$ cat src/rtl/del_meas_pkg.sv
// Shared types and helpers for the delay measurement engine and its channels.
package del_meas_pkg;

  typedef enum logic [1:0] {
    ST_IDLE,
    ST_PULSE,
    ST_WAIT,
    ST_DONE
  } state_t;

  // Samples up to MAG_W bits are sign-extended to this width before taking magnitude.
  localparam int MAG_W = 32;

  // Reported result for a channel that never saw the pulse; sliced to CNT_W.
  localparam logic [MAG_W-1:0] RES_ONES = '1;

  // One extra bit so the most negative input has a representable magnitude.
  function automatic logic [MAG_W:0] mag(input logic signed [MAG_W-1:0] v);
    logic [MAG_W:0] w;
    w = {v[MAG_W-1], v};
    return w[MAG_W] ? ((~w) + {{MAG_W{1'b0}}, 1'b1}) : w;
  endfunction

endpackage

$ cat src/rtl/del_meas_chan.sv
// One ADC channel: threshold detector plus latched arrival count / timeout flag.
module del_meas_chan
  import del_meas_pkg::*;
#(
  parameter int NUM_BITS = 16,
  parameter int CNT_W    = 16
) (
  input  logic                clk,
  input  logic                rst,
  input  logic                clr,
  input  logic                en,
  input  logic [NUM_BITS-1:0] sample,
  input  logic [NUM_BITS-1:0] thresh,
  input  logic [CNT_W-1:0]    cnt,
  input  logic                tmo,
  output logic                hit_now,
  output logic                hit,
  output logic [CNT_W-1:0]    result,
  output logic                ch_timeout
);

  logic signed [MAG_W-1:0] ext;
  logic [MAG_W:0]          sample_mag;

  assign ext        = MAG_W'(signed'(sample));
  assign sample_mag = mag(ext);
  assign hit_now    = en && !hit && (sample_mag > (MAG_W + 1)'(thresh));

  // A real arrival in the timeout cycle wins over the timeout marking.
  always_ff @(posedge clk) begin
    if (rst || clr) begin
      hit        <= 1'b0;
      result     <= '0;
      ch_timeout <= 1'b0;
    end else if (hit_now) begin
      hit    <= 1'b1;
      result <= cnt;
    end else if (tmo && !hit) begin
      hit        <= 1'b1;
      result     <= RES_ONES[CNT_W-1:0];
      ch_timeout <= 1'b1;
    end
  end

endmodule

$ cat src/rtl/del_meas_engine.sv
// Calibration pulse generator and per-channel arrival timer for pipeline delay measurement.
module del_meas_engine
  import del_meas_pkg::*;
#(
  parameter int NUM_BITS = 16,
  parameter int NUM_DAC  = 3,
  parameter int NUM_CH   = 2,
  parameter int CNT_W    = 16
) (
  input  logic                         clk,
  input  logic                         rst,
  input  logic                         start,
  input  logic [NUM_DAC-1:0]           dac_sel,
  input  logic [NUM_BITS-1:0]          pulse_val,
  input  logic [7:0]                   pulse_len,
  input  logic [NUM_BITS-1:0]          thresh,
  input  logic [CNT_W-1:0]             timeout,
  output logic [NUM_DAC*NUM_BITS-1:0]  dac_out,
  output logic [NUM_DAC-1:0]           dac_valid,
  input  logic [NUM_CH*NUM_BITS-1:0]   adc_in,
  input  logic [NUM_CH-1:0]            adc_valid,
  output logic                         adc_run,
  output logic [NUM_CH*CNT_W-1:0]      result,
  output logic [NUM_CH-1:0]            ch_timeout,
  output logic                         busy,
  output logic                         done
);

  // Keeping the limit one below all-ones means cnt can never wrap before the timeout cycle.
  localparam logic [CNT_W-1:0] TMO_MAX = {{(CNT_W - 1){1'b1}}, 1'b0};

  state_t                      state;
  logic [CNT_W-1:0]            cnt;
  logic [CNT_W-1:0]            tmo_lat;
  logic [7:0]                  plen_left;
  logic                        active;
  logic                        clr;
  logic                        tmo_hit;
  logic                        all_hit;
  logic [NUM_CH-1:0]           hit;
  logic [NUM_CH-1:0]           hit_now;
  logic [CNT_W-1:0]            tmo_eff;
  logic [7:0]                  len_eff;
  logic [NUM_DAC*NUM_BITS-1:0] pulse_word;

  assign active  = (state == ST_PULSE) || (state == ST_WAIT);
  assign clr     = (state == ST_IDLE) && start;
  assign tmo_hit = active && (cnt == tmo_lat);
  assign all_hit = &(hit | hit_now);

  always_comb begin
    tmo_eff = timeout;
    if (timeout == '0) tmo_eff = CNT_W'(1);
    else if (timeout > TMO_MAX) tmo_eff = TMO_MAX;
    len_eff = (pulse_len == 8'd0) ? 8'd1 : pulse_len;
    pulse_word = '0;
    for (int k = 0; k < NUM_DAC; k++) begin
      pulse_word[k*NUM_BITS +: NUM_BITS] = dac_sel[k] ? pulse_val : '0;
    end
  end

  for (genvar i = 0; i < NUM_CH; i++) begin : g_ch
    del_meas_chan #(
      .NUM_BITS(NUM_BITS),
      .CNT_W   (CNT_W)
    ) u_chan (
      .clk       (clk),
      .rst       (rst),
      .clr       (clr),
      .en        (active && adc_valid[i]),
      .sample    (adc_in[i*NUM_BITS +: NUM_BITS]),
      .thresh    (thresh),
      .cnt       (cnt),
      .tmo       (tmo_hit),
      .hit_now   (hit_now[i]),
      .hit       (hit[i]),
      .result    (result[i*CNT_W +: CNT_W]),
      .ch_timeout(ch_timeout[i])
    );
  end

  // dac_out holds the masked pulse word captured at start, so no separate select/value latch.
  always_ff @(posedge clk) begin
    if (rst) begin
      state     <= ST_IDLE;
      cnt       <= '0;
      tmo_lat   <= '0;
      plen_left <= 8'd0;
      dac_out   <= '0;
      dac_valid <= '0;
      adc_run   <= 1'b0;
      busy      <= 1'b0;
      done      <= 1'b0;
    end else begin
      case (state)
        ST_IDLE: begin
          if (start) begin
            state     <= ST_PULSE;
            cnt       <= CNT_W'(1);
            tmo_lat   <= tmo_eff;
            plen_left <= len_eff;
            dac_out   <= pulse_word;
            dac_valid <= '1;
            adc_run   <= 1'b1;
            busy      <= 1'b1;
          end
        end
        ST_PULSE, ST_WAIT: begin
          cnt <= cnt + CNT_W'(1);
          if (all_hit || tmo_hit) begin
            state   <= ST_DONE;
            dac_out <= '0;
            adc_run <= 1'b0;
            busy    <= 1'b0;
            done    <= 1'b1;
          end else if (state == ST_PULSE) begin
            if (plen_left == 8'd1) begin
              state   <= ST_WAIT;
              dac_out <= '0;
            end else begin
              plen_left <= plen_left - 8'd1;
            end
          end
        end
        ST_DONE: begin
          if (!start) begin
            state     <= ST_IDLE;
            dac_valid <= '0;
            done      <= 1'b0;
          end
        end
        default: state <= ST_IDLE;
      endcase
    end
  end

endmodule

$ cat config.mk
export PLATFORM = ihp-sg13g2
export DESIGN_NAME = del_meas_engine
export DESIGN_NICKNAME = d
export VERILOG_FILES = /design/src/rtl/del_meas_pkg.sv /design/src/rtl/del_meas_chan.sv /design/src/rtl/del_meas_engine.sv
export SDC_FILE = /design/constraint.sdc
export NUM_CORES = 1
export LEC_CHECK = 0
export BUFFER_PORTS_ARGS = -buffer_cell sg13g2_buf_2
export CORE_UTILIZATION = 62
export DETAILED_ROUTE_END_ITERATION = 10
export PLACE_DENSITY = 0.95
export SLEW_MARGIN = 0
export SYNTH_ARGS = -nofsm -noshare
export SYNTH_HDL_FRONTEND = slang
export SYNTH_HIERARCHICAL = 1
export SYNTH_SLANG_ARGS = --single-unit
$ cat constraint.sdc
create_clock -name clk -period 7.17 [get_ports clk]
set_input_delay 0.3585 -clock clk [delete_from_list [all_inputs] [get_ports clk]]
set_output_delay 0.3585 -clock clk [all_outputs]
set_load 0.02 [all_outputs]
Word-level counts from Yosys, hierarchy flattened
Index checks and enable logic that the tools add are counted.
{"block": "word_totals", "regBits": 131, "in_bits": 96, "word_cells": 117}
{"block": "classes", "addsub": 4, "magnitude_cmp": 3, "n_eq_ne": 13, "muxes": 43, "n_bitwise": 5, "reduce_logical": 35}
{"operator": "48-bit two-way mux", "n": 4}
{"operator": "16-bit two-way mux", "n": 10}
{"operator": "48-bit case mux with 2 select lines", "n": 1}
{"operator": "33-bit by 1-bit adder with 33-bit output, second input constant", "n": 2}
{"operator": "33-bit by 16-bit > comparator with 1-bit output", "n": 2}
{"operator": "33-bit two-way mux", "n": 2}
{"operator": "33-bit NOT", "n": 2}
{"operator": "8-bit two-way mux", "n": 5}
{"operator": "16-bit case mux with 2 select lines", "n": 1}
{"operator": "16-bit by 1-bit adder with 16-bit output, second input constant", "n": 1}
{"operator": "16-bit == test", "n": 1}
{"operator": "16-bit > comparator, second input constant", "n": 1}
{"operator": "16-bit logical NOT", "n": 1}
{"operator": "8-bit case mux with 2 select lines", "n": 1}
{"operator": "2-bit != test, second input constant", "n": 6}
{"operator": "1-bit logical AND", "n": 10}
{"operator": "2-bit two-way mux", "n": 5}
{"operator": "2-bit AND reduction", "n": 5}
{"operator": "2-bit nonzero test", "n": 5}
{"operator": "3-bit AND reduction", "n": 3}
{"operator": "8-bit by 1-bit == test with 1-bit output, second input constant", "n": 1}
{"operator": "8-bit logical NOT", "n": 1}
{"operator": "1-bit two-way mux", "n": 8}
{"operator": "4-bit AND reduction", "n": 2}
{"operator": "15 further kinds", "n": 23}

Logic depth before layout (Yosys ltp)
Gate-level depths: netlist of the first run.
{"block": "logic_depth", "word_depth": 10, "mapped_depth": 21}

By module
The synthesis of the first run kept the hierarchy.
{"module": "del_meas_engine", "n_inst": 1, "cells_each": 568, "area_each_um2": 9095.4, "seq_area_each_um2": 4556.0}
{"module": "del_meas_chan", "n_inst": 2, "cells_each": 319, "area_each_um2": 3837.1, "seq_area_each_um2": 881.8}

Worst setup path before layout of the first run
No wires, ideal clock.
{"block": "synth_timing", "kind": "input -> register", "startpoint": "input port adc_in[0]", "endpoint": "register plen_left[3]", "arrival_ns": 2.635, "path_slack_ns": 4.409, "cell_stages": 20, "path_buffers": 5, "path_cell_list": "buf_8 > or4_1 > buf_4 > nor4_2 > and3_1 > a221oi_1 > or3_1 > or4_1 > nor2b_1 > o21ai_1 > buf_8 > buf_16 > inv_1 > or2_1 > nand3_1 > nand3_1 > a21oi_2 > buf_4 > mux2_1 > a21oi_1"}
{"block": "synth_between", "elab_chain_cells": 10}
{"element": "from (decl)", "line_no": "del_meas_engine.sv:20", "source": "input logic [NUM_CH*NUM_BITS-1:0] adc_in,"}
{"element": "33-bit NOT", "line_no": "del_meas_pkg.sv:21", "source": "return w[MAG_W] ? ((~w) + {{MAG_W{1'b0}}, 1'b1}) : w;"}
{"element": "33-bit by 1-bit adder with 33-bit output", "line_no": "del_meas_pkg.sv:21"}
{"element": "33-bit two-way mux (*)", "line_no": "del_meas_pkg.sv:21"}
{"element": "33-bit by 16-bit > comparator with 1-bit output (*)", "line_no": "del_meas_chan.sv:27", "source": "assign hit_now = en && !hit && (sample_mag > (MAG_W + 1)'(thresh));"}
{"element": "1-bit logical AND (*)", "line_no": "del_meas_chan.sv:27"}
{"element": "net hit_now[0]", "line_no": "del_meas_engine.sv:41", "source": "logic [NUM_CH-1:0] hit_now;"}
{"element": "2-bit bitwise OR (*)", "line_no": "del_meas_engine.sv:49", "source": "assign all_hit = &(hit | hit_now);"}
{"element": "2-bit AND reduction (*)", "line_no": "del_meas_engine.sv:49"}
{"element": "1-bit logical OR (*)", "line_no": "del_meas_engine.sv:110", "source": "if (all_hit || tmo_hit) begin"}
{"element": "2-bit != test (no source line) (*)"}
{"element": "5-bit AND reduction (no source line) (*)"}
{"element": "to (signal assigned)", "line_no": "del_meas_engine.sv:101", "source": "plen_left <= len_eff;"}
{"element": "to (signal assigned)", "line_no": "del_meas_engine.sv:121", "source": "plen_left <= plen_left - 8'd1;"}
{"element": "to (decl)", "line_no": "del_meas_engine.sv:35", "source": "logic [7:0] plen_left;"}
Mark *: on every way through the listed nets, which the timed path passes. The rest lies on a longest branch.
A chain may end at the register's enable or synchronous reset.

Worst setup path after layout of the first run
{"block": "layout_timing", "startpoint": "input port adc_in[31]", "endpoint": "register dac_out[19]"}
{"block": "layout_between", "elab_chain_cells": 10, "elab_cells_between_ends": 13, "classes_between": "add/sub: 1; order compare: 1; eq/ne: 2; mux: 3; bitwise: 2; reduce/logical: 4"}
{"element": "33-bit NOT", "line_no": "del_meas_pkg.sv:21"}
{"element": "33-bit by 1-bit adder with 33-bit output", "line_no": "del_meas_pkg.sv:21"}
{"element": "33-bit two-way mux (*)", "line_no": "del_meas_pkg.sv:21"}
{"element": "33-bit by 16-bit > comparator with 1-bit output (*)", "line_no": "del_meas_chan.sv:27"}
{"element": "1-bit logical AND (*)", "line_no": "del_meas_chan.sv:27"}
{"element": "net hit_now[1]", "line_no": "del_meas_engine.sv:41"}
{"element": "2-bit bitwise OR (*)", "line_no": "del_meas_engine.sv:49"}
{"element": "2-bit AND reduction (*)", "line_no": "del_meas_engine.sv:49"}
{"element": "1-bit logical OR (*)", "line_no": "del_meas_engine.sv:110"}
{"element": "3-bit != test (no source line) or 48-bit two-way mux (tied branches)"}
{"element": "4-bit AND reduction (no source line) or 48-bit case mux with 2 select lines (tied branches)"}
{"element": "to (signal assigned)", "line_no": "del_meas_engine.sv:102", "source": "dac_out <= pulse_word;"}
{"element": "to (decl)", "line_no": "del_meas_engine.sv:18", "source": "output logic [NUM_DAC*NUM_BITS-1:0] dac_out,"}
Marked as above.

==> flow_summary.yaml, run 1 <==
pwr:
  vdd_ir_drop_max_mv: 2.60
  p_leak_nw: 523
  p_per_area_mw_per_mm2: 112
global_route:
  grt_max_degree: 17
  grt_use_total_pct: 14.0
  grt_overflow: 0
  grt_pass1_wl_um: 66300
  grt_pass1_vias: 10024
  antenna_found_initial: 0
drt:
  metal3_length_um: 17500
  drt-metal2-wl_um: 21800
  viasPerCell: 6.61
  first_iter_violations: 837
  wl_metal4_um: 3320
  drt-total-wl_um: 42600
  avgRoutedWirePerCell_um: 26.8
  drtAntennaViolNets: 0
  routed-via-count: 10524
  dr.pass1.iters: 4
  drc: 0
placed_design:
  hpwl_um: 31900
  gp_congestion: 0.610
  post-place-ws_ps: 3130
  io_buffers: 183
sta:
  finalSetupViolCount: 0
  drv_slew: 0
  relSlewSlack_pct: 77.4
  rsz0062_at_grt: "false"
  fin_skew_ps: 8.62
  post-route-period-util_pct: 53.6
  final_hold_viol_count: 0
  max_freq_mhz: 260
  finalSetupTns_ps: 0
  setup_ws_ps: 3320
  worst_slew_pin_slew_ps: 566
  fanout_violations: 1
  fin_crit_ps: 3850
setup_path:
  path_common_cell: "buf_1"
  cpMaxStageDelayCell: "o21ai_1"
  critical_path_arrival_ps: 4080
  required_ps: 7400
  crit_cells: 22
  cp-start-kind: "primary input"
  crit_fanout: 8
  endpoint_kind: "register"
  ff2ff_path_depth: 15
  cp_top_family: "buffers and inverters"
  r2r_end: "dac_out[19]"
  worstSetupPathType: "in -> reg"
  r2r_start: "state[0]"
  critPathMaxStageDelay_ps: 470
  path_cells: "buf_2, buf_1, buf_1, buf_1, buf_1, nor2b_1, a221oi_1, and3_1, a221oi_1, or3_1, a221oi_1, o21ai_1, inv_1, or2_1, and3_1, a221oi_1, buf_1, buf_1, buf_1, buf_1, nand2_1, a21oi_1"
  rrSetupSlack_ps: 4450
  critical_path_buf_inv_count: 10
logic_synthesis:
  netlist.area_leader.share_pct: 37.7
  netlist_top_cells_count: "a21oi_1 (135), nand2_1 (133), dfrbpq_1 (129)"
  synth_most_common_cell: "a21oi_1"
  ys_ff_latch: 129
  synth_area_sq_mm: 0.0168
  synth.area.top_cells: "dfrbpq_1 (38%), a21oi_1 (7.3%), nand2_1 (5.8%)"
  netlist_instances: 1206
  ys_seq_area_share_pct: 37.7
  yosys.area.top_type: "dfrbpq_1"
  syn_avg_cell_area_sq_um: 13.9
  synth_flop_cell: "dfrbpq_1"
  synth-warning-count: 5
  ys_types: 34
min_path:
  hold_path_depth: 3
  hold_path_class: "in -> reg"
  hold_start: "timeout[6]"
  hold_path_end: "tmo_lat[6]"
clock_network:
  clkTransAtPathRegs_ps: 30
  cts_buffer_depth: 3
  cts_buffers: 49
  cts.sinks: 129
  h-tree-depth: 5
  tritoncts: "done"
  ctsResizeCount: 0
  cts_root_buffer: "buf_8"
  cts_hold_repair.buffers: 0
  clk_latency_ps: 370
  postCtsSetupBuffers: 0
floorplan:
  die_w_um: 199
  pin_count: 184
  die-area_sq_mm: 0.0398
  taps: 0
  initial_core_util_pct: 62.9
  die_h_um: 199
  core_sq_mm: 0.0267
  rows: 43
cells_and_area:
  nNetsFinal: 1690
  area_growth_pct: 23.3
  drive_gt1_share_pct: 15.1
  antenna-diode-count: 0
  fill_cells: 1089
outcome:
  failed_checks: "fanout limit"
  outcome: "finished, violations left"
job:
  max_cap_viol_count: 0
-- layout make-up --
type | count | area, sq um | share of cell area (%)
Tie cell | 129 | 936 | 4.53
Timing Repair Buffer | 308 | 2570 | 12.4
Sequential cell | 129 | 6320 | 30.6
Multi-Input combinational cell | 930 | 9080 | 43.9
Clock inverter | 1 | 5.44 | 0.0263
Clock buffer | 49 | 1500 | 7.28
Inverter | 47 | 256 | 1.24
-- sequential cells by signal, summed over array words and instances (netlist names), 2 cells and up --
| register | flops |
|---|---|
| dac_out | 48 |
| g_ch.u_chan/result | 32 |
| cnt | 16 |
| tmo_lat | 16 |
| plen_left | 8 |
| g_ch.u_chan/ch_timeout | 2 |
| g_ch.u_chan/hit | 2 |
| state | 2 |
-- metrics by stage --
step | total power [mW] | hold WS (ps) | instance area (sq um) | util, % | std cells
finish | 2.31 | 187 | 20700 | 77.5 | 1593
CTS | 2.30 | 168 | 20700 | 77.5 | 1593
global route | 2.37 | 172 | 20700 | 77.5 | 1593
global placement | 1.35 | 282 | 19200 | 71.8 | 1543
detailed placement | 1.36 | 289 | 19200 | 71.8 | 1543
floorplan | 1.27 | 287 | 17700 | - | 1332
-- worst min-delay path, cell delays in order --
cell and delay, ps:
buf_2 70, nand2_1 40, a21oi_1 50
-- how the worst max path moves through the flow --
stage | end | from | slack (ps)
final | dac_out[19] | adc_in[31] | 3320
after floorplan | plen_left[3] | adc_in[0] | 4410
after global routing | dac_out[19] | adc_in[31] | 3070
after CTS | dac_out[21] | adc_in[31] | 3460
after global placement | dac_out[19] | adc_in[31] | 3370
after detailed placement | dac_out[16] | adc_in[31] | 3130
-- placed cells by master (no fill, tap or decap), types with 10 or more instances in the layout --
cell,Yosys,routed
nand3b_1,13,13
nand4_1,72,72
buf_16,3,16
buf_8,11,33
nor2_1,119,119
o21ai_1,104,104
buf_2,10,183
nand2b_1,22,22
nor3_1,26,26
inv_1,47,48
dfrbpq_1,129,129
a221oi_1,54,54
nand2_1,133,133
tiehi,3,129
a21o_1,10,10
or2_1,17,17
or3_1,14,14
nor4_1,17,17
or4_1,10,10
nor2b_1,30,30
and2_1,22,22
mux2_1,11,11
xnor2_1,21,21
nand3_1,42,42
a22oi_1,25,25
and3_1,12,12
buf_1,63,125
a21oi_1,135,135
-- routing by layer --
layer   vias to the layer above  share of wire (%)  track usage [%]
Metal2                     4860                 51             36.9
Metal5                        -              0.023                0
Metal4                        4                7.8            0.935
Metal3                      584                 41             20.1
Metal1                     5076                  -                -
-- logic make-up after synthesis --
kind of cell / synth area share, %
buffers and inverters: 8.02
AND/OR/NAND/NOR: 30.7
multiplexers: 1.19
XOR/XNOR: 2.25
flip-flops: 37.7
other: 0.130
AO/OA/AOI/OAI: 20.1
-- report_power, final --
group	internal, mW	switching [mW]
clock	0.661	0.275
combinational	0.115	0.208
sequential	1.03	0.0191
Note: power is estimated with default switching activity, not from simulation.
==> run 2: changes to the inputs <==
Settings changed: CORE_UTILIZATION 62 to 58, PLACE_DENSITY 0.95 to 0.93.
Clock period 7.17 ns to 3.8 ns, I/O delays scaled along.
==> flow_summary.yaml, run 2 (synthesis gave the netlist of run 1 again) <==
min_path:
  hold_path_depth: 3
  hold_path_end: "tmo_lat[5]"
  hold_path_class: "in -> reg"
  hold_start: "timeout[5]"
drt:
  top_layer_used: "Metal5"
  dr.pass1.iters: 5
  avgRoutedWirePerCell_um: 26.4
  drtAntennaViolNets: 0
  drc: 0
  viasPerCell: 6.60
  drt-metal2-wl_um: 20300
  routed-via-count: 10518
  drt-total-wl_um: 42100
  wl_metal4_um: 4160
  first_iter_violations: 825
  metal3_length_um: 17500
global_route:
  grt_overflow: 0
  grt_use_total_pct: 13.2
  grt_pass1_wl_um: 65700
  antenna_found_initial: 0
  grt_max_degree: 17
  grt_pass1_vias: 9987
floorplan:
  die_h_um: 205
  rows: 44
  pin_count: 184
  core_sq_mm: 0.0282
  initial_core_util_pct: 59.5
  taps: 0
  die-area_sq_mm: 0.0420
  die_w_um: 205
pwr:
  vdd_ir_drop_max_mv: 4.56
  p_per_area_mw_per_mm2: 209
  p_leak_nw: 603
setup_path:
  required_ps: 4020
  rrSetupSlack_ps: 1250
  ff2ff_path_depth: 14
  crit_fanout: 8
  worstSetupPathType: "in -> reg"
  critPathLaunch: "adc_in[16]"
  r2r_end: "dac_out[11]"
  critical_path_arrival_ps: 3330
  r2r_start: "state[0]"
  cp-start-kind: "primary input"
  endpoint_kind: "register"
clock_network:
  h-tree-depth: 5
  cts_root_buffer: "buf_8"
  cts_buffers: 49
  postCtsSetupBuffers: 0
  cts.sinks: 129
  clkTransAtPathRegs_ps: 20
  ctsResizeCount: 0
  clk_latency_ps: 370
  tritoncts: "done"
  cts_buffer_depth: 3
sta:
  relSlewSlack_pct: 77.8
  hold_ws_ps: 14.2
  final_hold_viol_count: 0
  fanout_violations: 1
  fin_crit_ps: 3110
  finalSetupViolCount: 0
  setup_ws_ps: 690
  post-route-period-util_pct: 81.8
  rsz0062_at_grt: "false"
  finalSetupTns_ps: 0
  drv_slew: 0
  max_freq_mhz: 322
  fin_skew_ps: 12.0
  worst_slew_pin_slew_ps: 556
outcome:
  failed_checks: "fanout limit"
  outcome: "finished, violations left"
cells_and_area:
  area_growth_pct: 23.4
  largest_registers: "dac_out x48, g_ch.u_chan/result x32"
  final_common_cell: "buf_2"
  final_cell_area_sq_mm: 0.0207
  largest_register_ffs: 48
  nNetsFinal: 1691
  layout_common_cells: "buf_2 (184), a21oi_1 (135), nand2_1 (133), dfrbpq_1 (129), tiehi (129)"
  fill_cells: 1261
  top_register: "dac_out"
  drive_gt1_share_pct: 15.2
  antenna-diode-count: 0
placed_design:
  io_buffers: 183
  post-place-ws_ps: 370
  gp_congestion: 0.632
  post_dp_cell_area_sq_mm: 0.0192
  hpwl_um: 32300
job:
  max_cap_viol_count: 0
[run 2: cell types whose count changed in the layout (fill, tap and decap cells not counted), sizes merged]
cell | previous run | this run
buf | 357 | 356
dlygate4sd3 | 0 | 2
[run 2: routing by layer]
layer | up-vias | global-route usage [%]
Metal1 | 5080 | -
Metal5 | - | 0.0502
Metal3 | 645 | 19.0
Metal2 | 4773 | 33.9
Metal4 | 20 | 1.42
[run 2: cell type report]
cell class	count	area, sq um	share of cell area (%)
flip-flops and latches	129	6320	30.5
clock buffers	49	1500	7.27
multi-input cells	930	9080	43.9
repair buffers	309	2590	12.5
clock inverters	1	5.44	0.0263
inverters	47	256	1.24
tie cells	129	936	4.52
[run 2: report_power, final]
group          total, mW  internal (mW)  switching [mW]
logic              0.608          0.219           0.388
registers           1.98           1.94          0.0356
clock network       1.75           1.25           0.501
[run 2: through the flow]
step / total power, mW / cells / utilization [%]
final: 4.33 / 1594 / 73.5
after detailed placement: 2.57 / 1542 / 68.0
after global routing: 4.47 / 1594 / 73.5
after global placement: 2.55 / 1542 / 68.0
after floorplan: 2.39 / 1332 / -
after CTS: 4.33 / 1594 / 73.5
[run 2: worst max-delay path by stage]
stage / end / slack [ps] / cells past startpoint
floorplan: plen_left[3] / 1210 / 20
global placement: dac_out[9] / 530 / 18
detailed placement: dac_out[11] / 370 / 18
CTS: dac_out[11] / 750 / 18
global route: dac_out[11] / 430 / 18
finish: dac_out[11] / 690 / 18
[run 2: worst max-delay path: stages]
cell and delay (ps):
buf_2 60, buf_1 140, nor4_2 360, and4_1 270, or3_1 100, a21oi_1 80
or4_1 230, a21oi_1 80, a221oi_1 100, o21ai_1 400, inv_1 90, or2_1 160
and3_1 100, a221oi_1 360, buf_2 240, buf_1 180, nand2_1 90, a21oi_1 100
[run 2: repair_timing]
action / 4_1_cts / 5_1_grt
setup endpoints to repair: 0 / 0
hold endpoints to repair: 2 / 0
hold buffers: 2 / 0
==> run 3: changes to the inputs <==
Settings changed: ABC_AREA set to 1, CORE_UTILIZATION 58 to 52, PLACE_DENSITY 0.93 to 0.89.
Clock period 3.8 ns to 2.7 ns, I/O delays scaled along.
==> flow_summary.yaml, run 3 <==
clock_network:
  clkTransAtPathRegs_ps: 20
  tritoncts: "done"
  cts_buffers: 49
  cts.sinks: 129
  clk_latency_ps: 370
  cts_buffer_depth: 3
  cts_root_buffer: "buf_8"
  h-tree-depth: 5
drt:
  top_layer_used: "Metal5"
  first_iter_violations: 626
  wl_metal4_um: 2040
  drtAntennaViolNets: 0
  dr.pass1.iters: 5
  avgRoutedWirePerCell_um: 22.2
  routed-via-count: 8908
  metal3_length_um: 15600
  drt-total-wl_um: 35700
  drc: 0
  viasPerCell: 5.55
  drt-metal2-wl_um: 18100
logic_synthesis:
  synth_xor_area_share_pct: 3.77
  synthMuxAreaShare_pct: 0
  ys_seq_area_share_pct: 41.0
  ys_types: 33
  synth_comb_area_leader: "simple AND/OR/NAND/NOR gates"
  synthSimpleGateAreaFrac_pct: 35.0
  yosys.area.top_type: "dfrbpq_1"
  synth_most_common_cell: "nand2_1"
  syn_avg_cell_area_sq_um: 13.0
  synth_compound_area_share_pct: 10.3
  netlist_top_cells_count: "nand2_1 (218), inv_1 (151), dfrbpq_1 (129)"
  synth_area_sq_mm: 0.0154
  synth-warning-count: 5
  netlist_instances: 1185
  synth.area.top_cells: "dfrbpq_1 (41%), nand2_1 (10%), nand3_1 (7.0%)"
  synth_flop_cell: "dfrbpq_1"
  netlist.area_leader.share_pct: 41.0
  ys_ff_latch: 129
floorplan:
  initial_core_util_pct: 52.7
  taps: 0
  die_w_um: 207
  pin_count: 184
  die-area_sq_mm: 0.0429
  rows: 45
  core_sq_mm: 0.0292
  die_h_um: 207
pwr:
  p_int_mw: 5.21
  power_frac_comb_pct: 21.1
  pwr-share-clk_pct: 35.5
  switching_share_pct: 25.0
  p_sw_mw: 1.73
  power.total_mw: 6.94
  seqPwrFrac_pct: 43.3
  p_per_area_mw_per_mm2: 347
  p_leak_nw: 706
  vdd_ir_drop_max_mv: 6.92
placed_design:
  io_buffers: 183
  hpwl_um: 28300
  post_dp_cell_area_sq_mm: 0.0181
  gp_congestion: 0.604
job:
  max_cap_viol_count: 0
sta:
  drv_slew: 0
  post-route-period-util_pct: 93.1
  final_hold_viol_count: 0
  fin_skew_ps: 14.5
  fin_crit_ps: 2510
  max_freq_mhz: 398
  fanout_violations: 1
  worst_slew_pin_slew_ps: 390
  relSlewSlack_pct: 84.4
  finalSetupViolCount: 0
min_path:
  hold_path_class: "in -> reg"
cells_and_area:
  largest_register_ffs: 48
  final_util_pct: 68.3
  antenna-diode-count: 0
  final_cell_area_sq_mm: 0.0200
  fill_cells: 1436
  layout_common_cells: "nand2_1 (217), buf_2 (190), inv_1 (152), dfrbpq_1 (129), tiehi (129)"
  top_register: "dac_out"
  largest_registers: "dac_out x48, g_ch.u_chan/result x32"
  regArea_sq_mm: 0.00632
  area_growth_pct: 29.7
  final_common_cell: "nand2_1"
  multi_input_area_sq_mm: 0.00757
  nNetsFinal: 1702
  drive_gt1_share_pct: 19.9
setup_path:
  worstSetupPathType: "in -> reg"
  required_ps: 2930
  critical_path_buf_inv_count: 7
  critPathMaxStageDelay_ps: 180
  crit_fanout: 8
  endpoint_kind: "register"
  cpMaxStageDelayCell: "nand4_1"
  critical_path_arrival_ps: 2740
  cp-start-kind: "primary input"
  cp_top_family: "simple AND/OR/NAND/NOR gates"
global_route:
  grt_max_degree: 17
  grt_overflow: 0
  grt_pass1_wl_um: 55100
  grt_use_total_pct: 10.9
  antenna_found_initial: 0
  grt_pass1_vias: 8649
outcome:
  outcome: "finished, violations left"
  failed_checks: "fanout limit"
## run 3: area by class of cell
type	instances	share of cell area, %
clock buffer	49	7.53
sequential	129	31.6
timing repair buffer	301	13.8
inverter	157	4.44
multi-input combinational	839	37.9
tie	129	4.69
clock inverter	1	0.0272
## run 3: final timing paths
check	slack, ps	cells past startpoint	endpoint	from
worst max-delay path	190	27	dac_out[16]	adc_in[0]
worst min-delay path	30	4	plen_left[0]	pulse_len[6]
worst max register to register	650	12	g_ch[0].u_chan/result[15]	state[0]
worst min register to register	300	2	dac_out[6]	dac_out[6]
## run 3: metrics by stage
step	TNS, ps	setup WS [ps]	hold WS (ps)	std cells
final	0	186	34.5	1605
after floorplan	0	227	234	1311
after CTS	0	47.3	8.27	1598
after detailed placement	-10050	-571	292	1529
after global placement	0	63.2	287	1524
after global routing	-1.87	-1.19	26.2	1605
## run 3: tightest hold or removal path, stage by stage
cell and delay [ps]:
buf_2 60, nor4_1 40, nor2_1 50, a21oi_1 60
## run 3: power groups by stage
stage	clock, mW	sequential (mW)	combinational [mW]
after floorplan	0	3.05	0.891
after global placement	0	3.02	1.34
after detailed placement	0	3.03	1.40
after CTS	2.48	3.01	1.43
after global routing	2.58	3.03	1.62
final	2.47	3.01	1.47
## run 3: kinds of logic (layout without fill, tap and decap cells)
kind of cell,Yosys count,count (layout)
flip-flops,129,129
buffers and inverters,214,508
AND/OR/NAND/NOR,627,627
AO/OA/AOI/OAI,172,172
XOR/XNOR,40,40
other,3,129
## run 3: metal layers
metal,global-route usage (%),up-vias
Metal5,0,-
Metal4,0.714,4
Metal3,16.9,349
Metal2,27.0,3920
Metal1,-,4635
## run 3: what timing repair did
item,CTS,global route
hold endpoints to repair,16,0
endpoints found under the setup margin,10,33
resized for setup,1,7
pin swaps,2,7
setup buffers,3,8
hold buffers,16,0
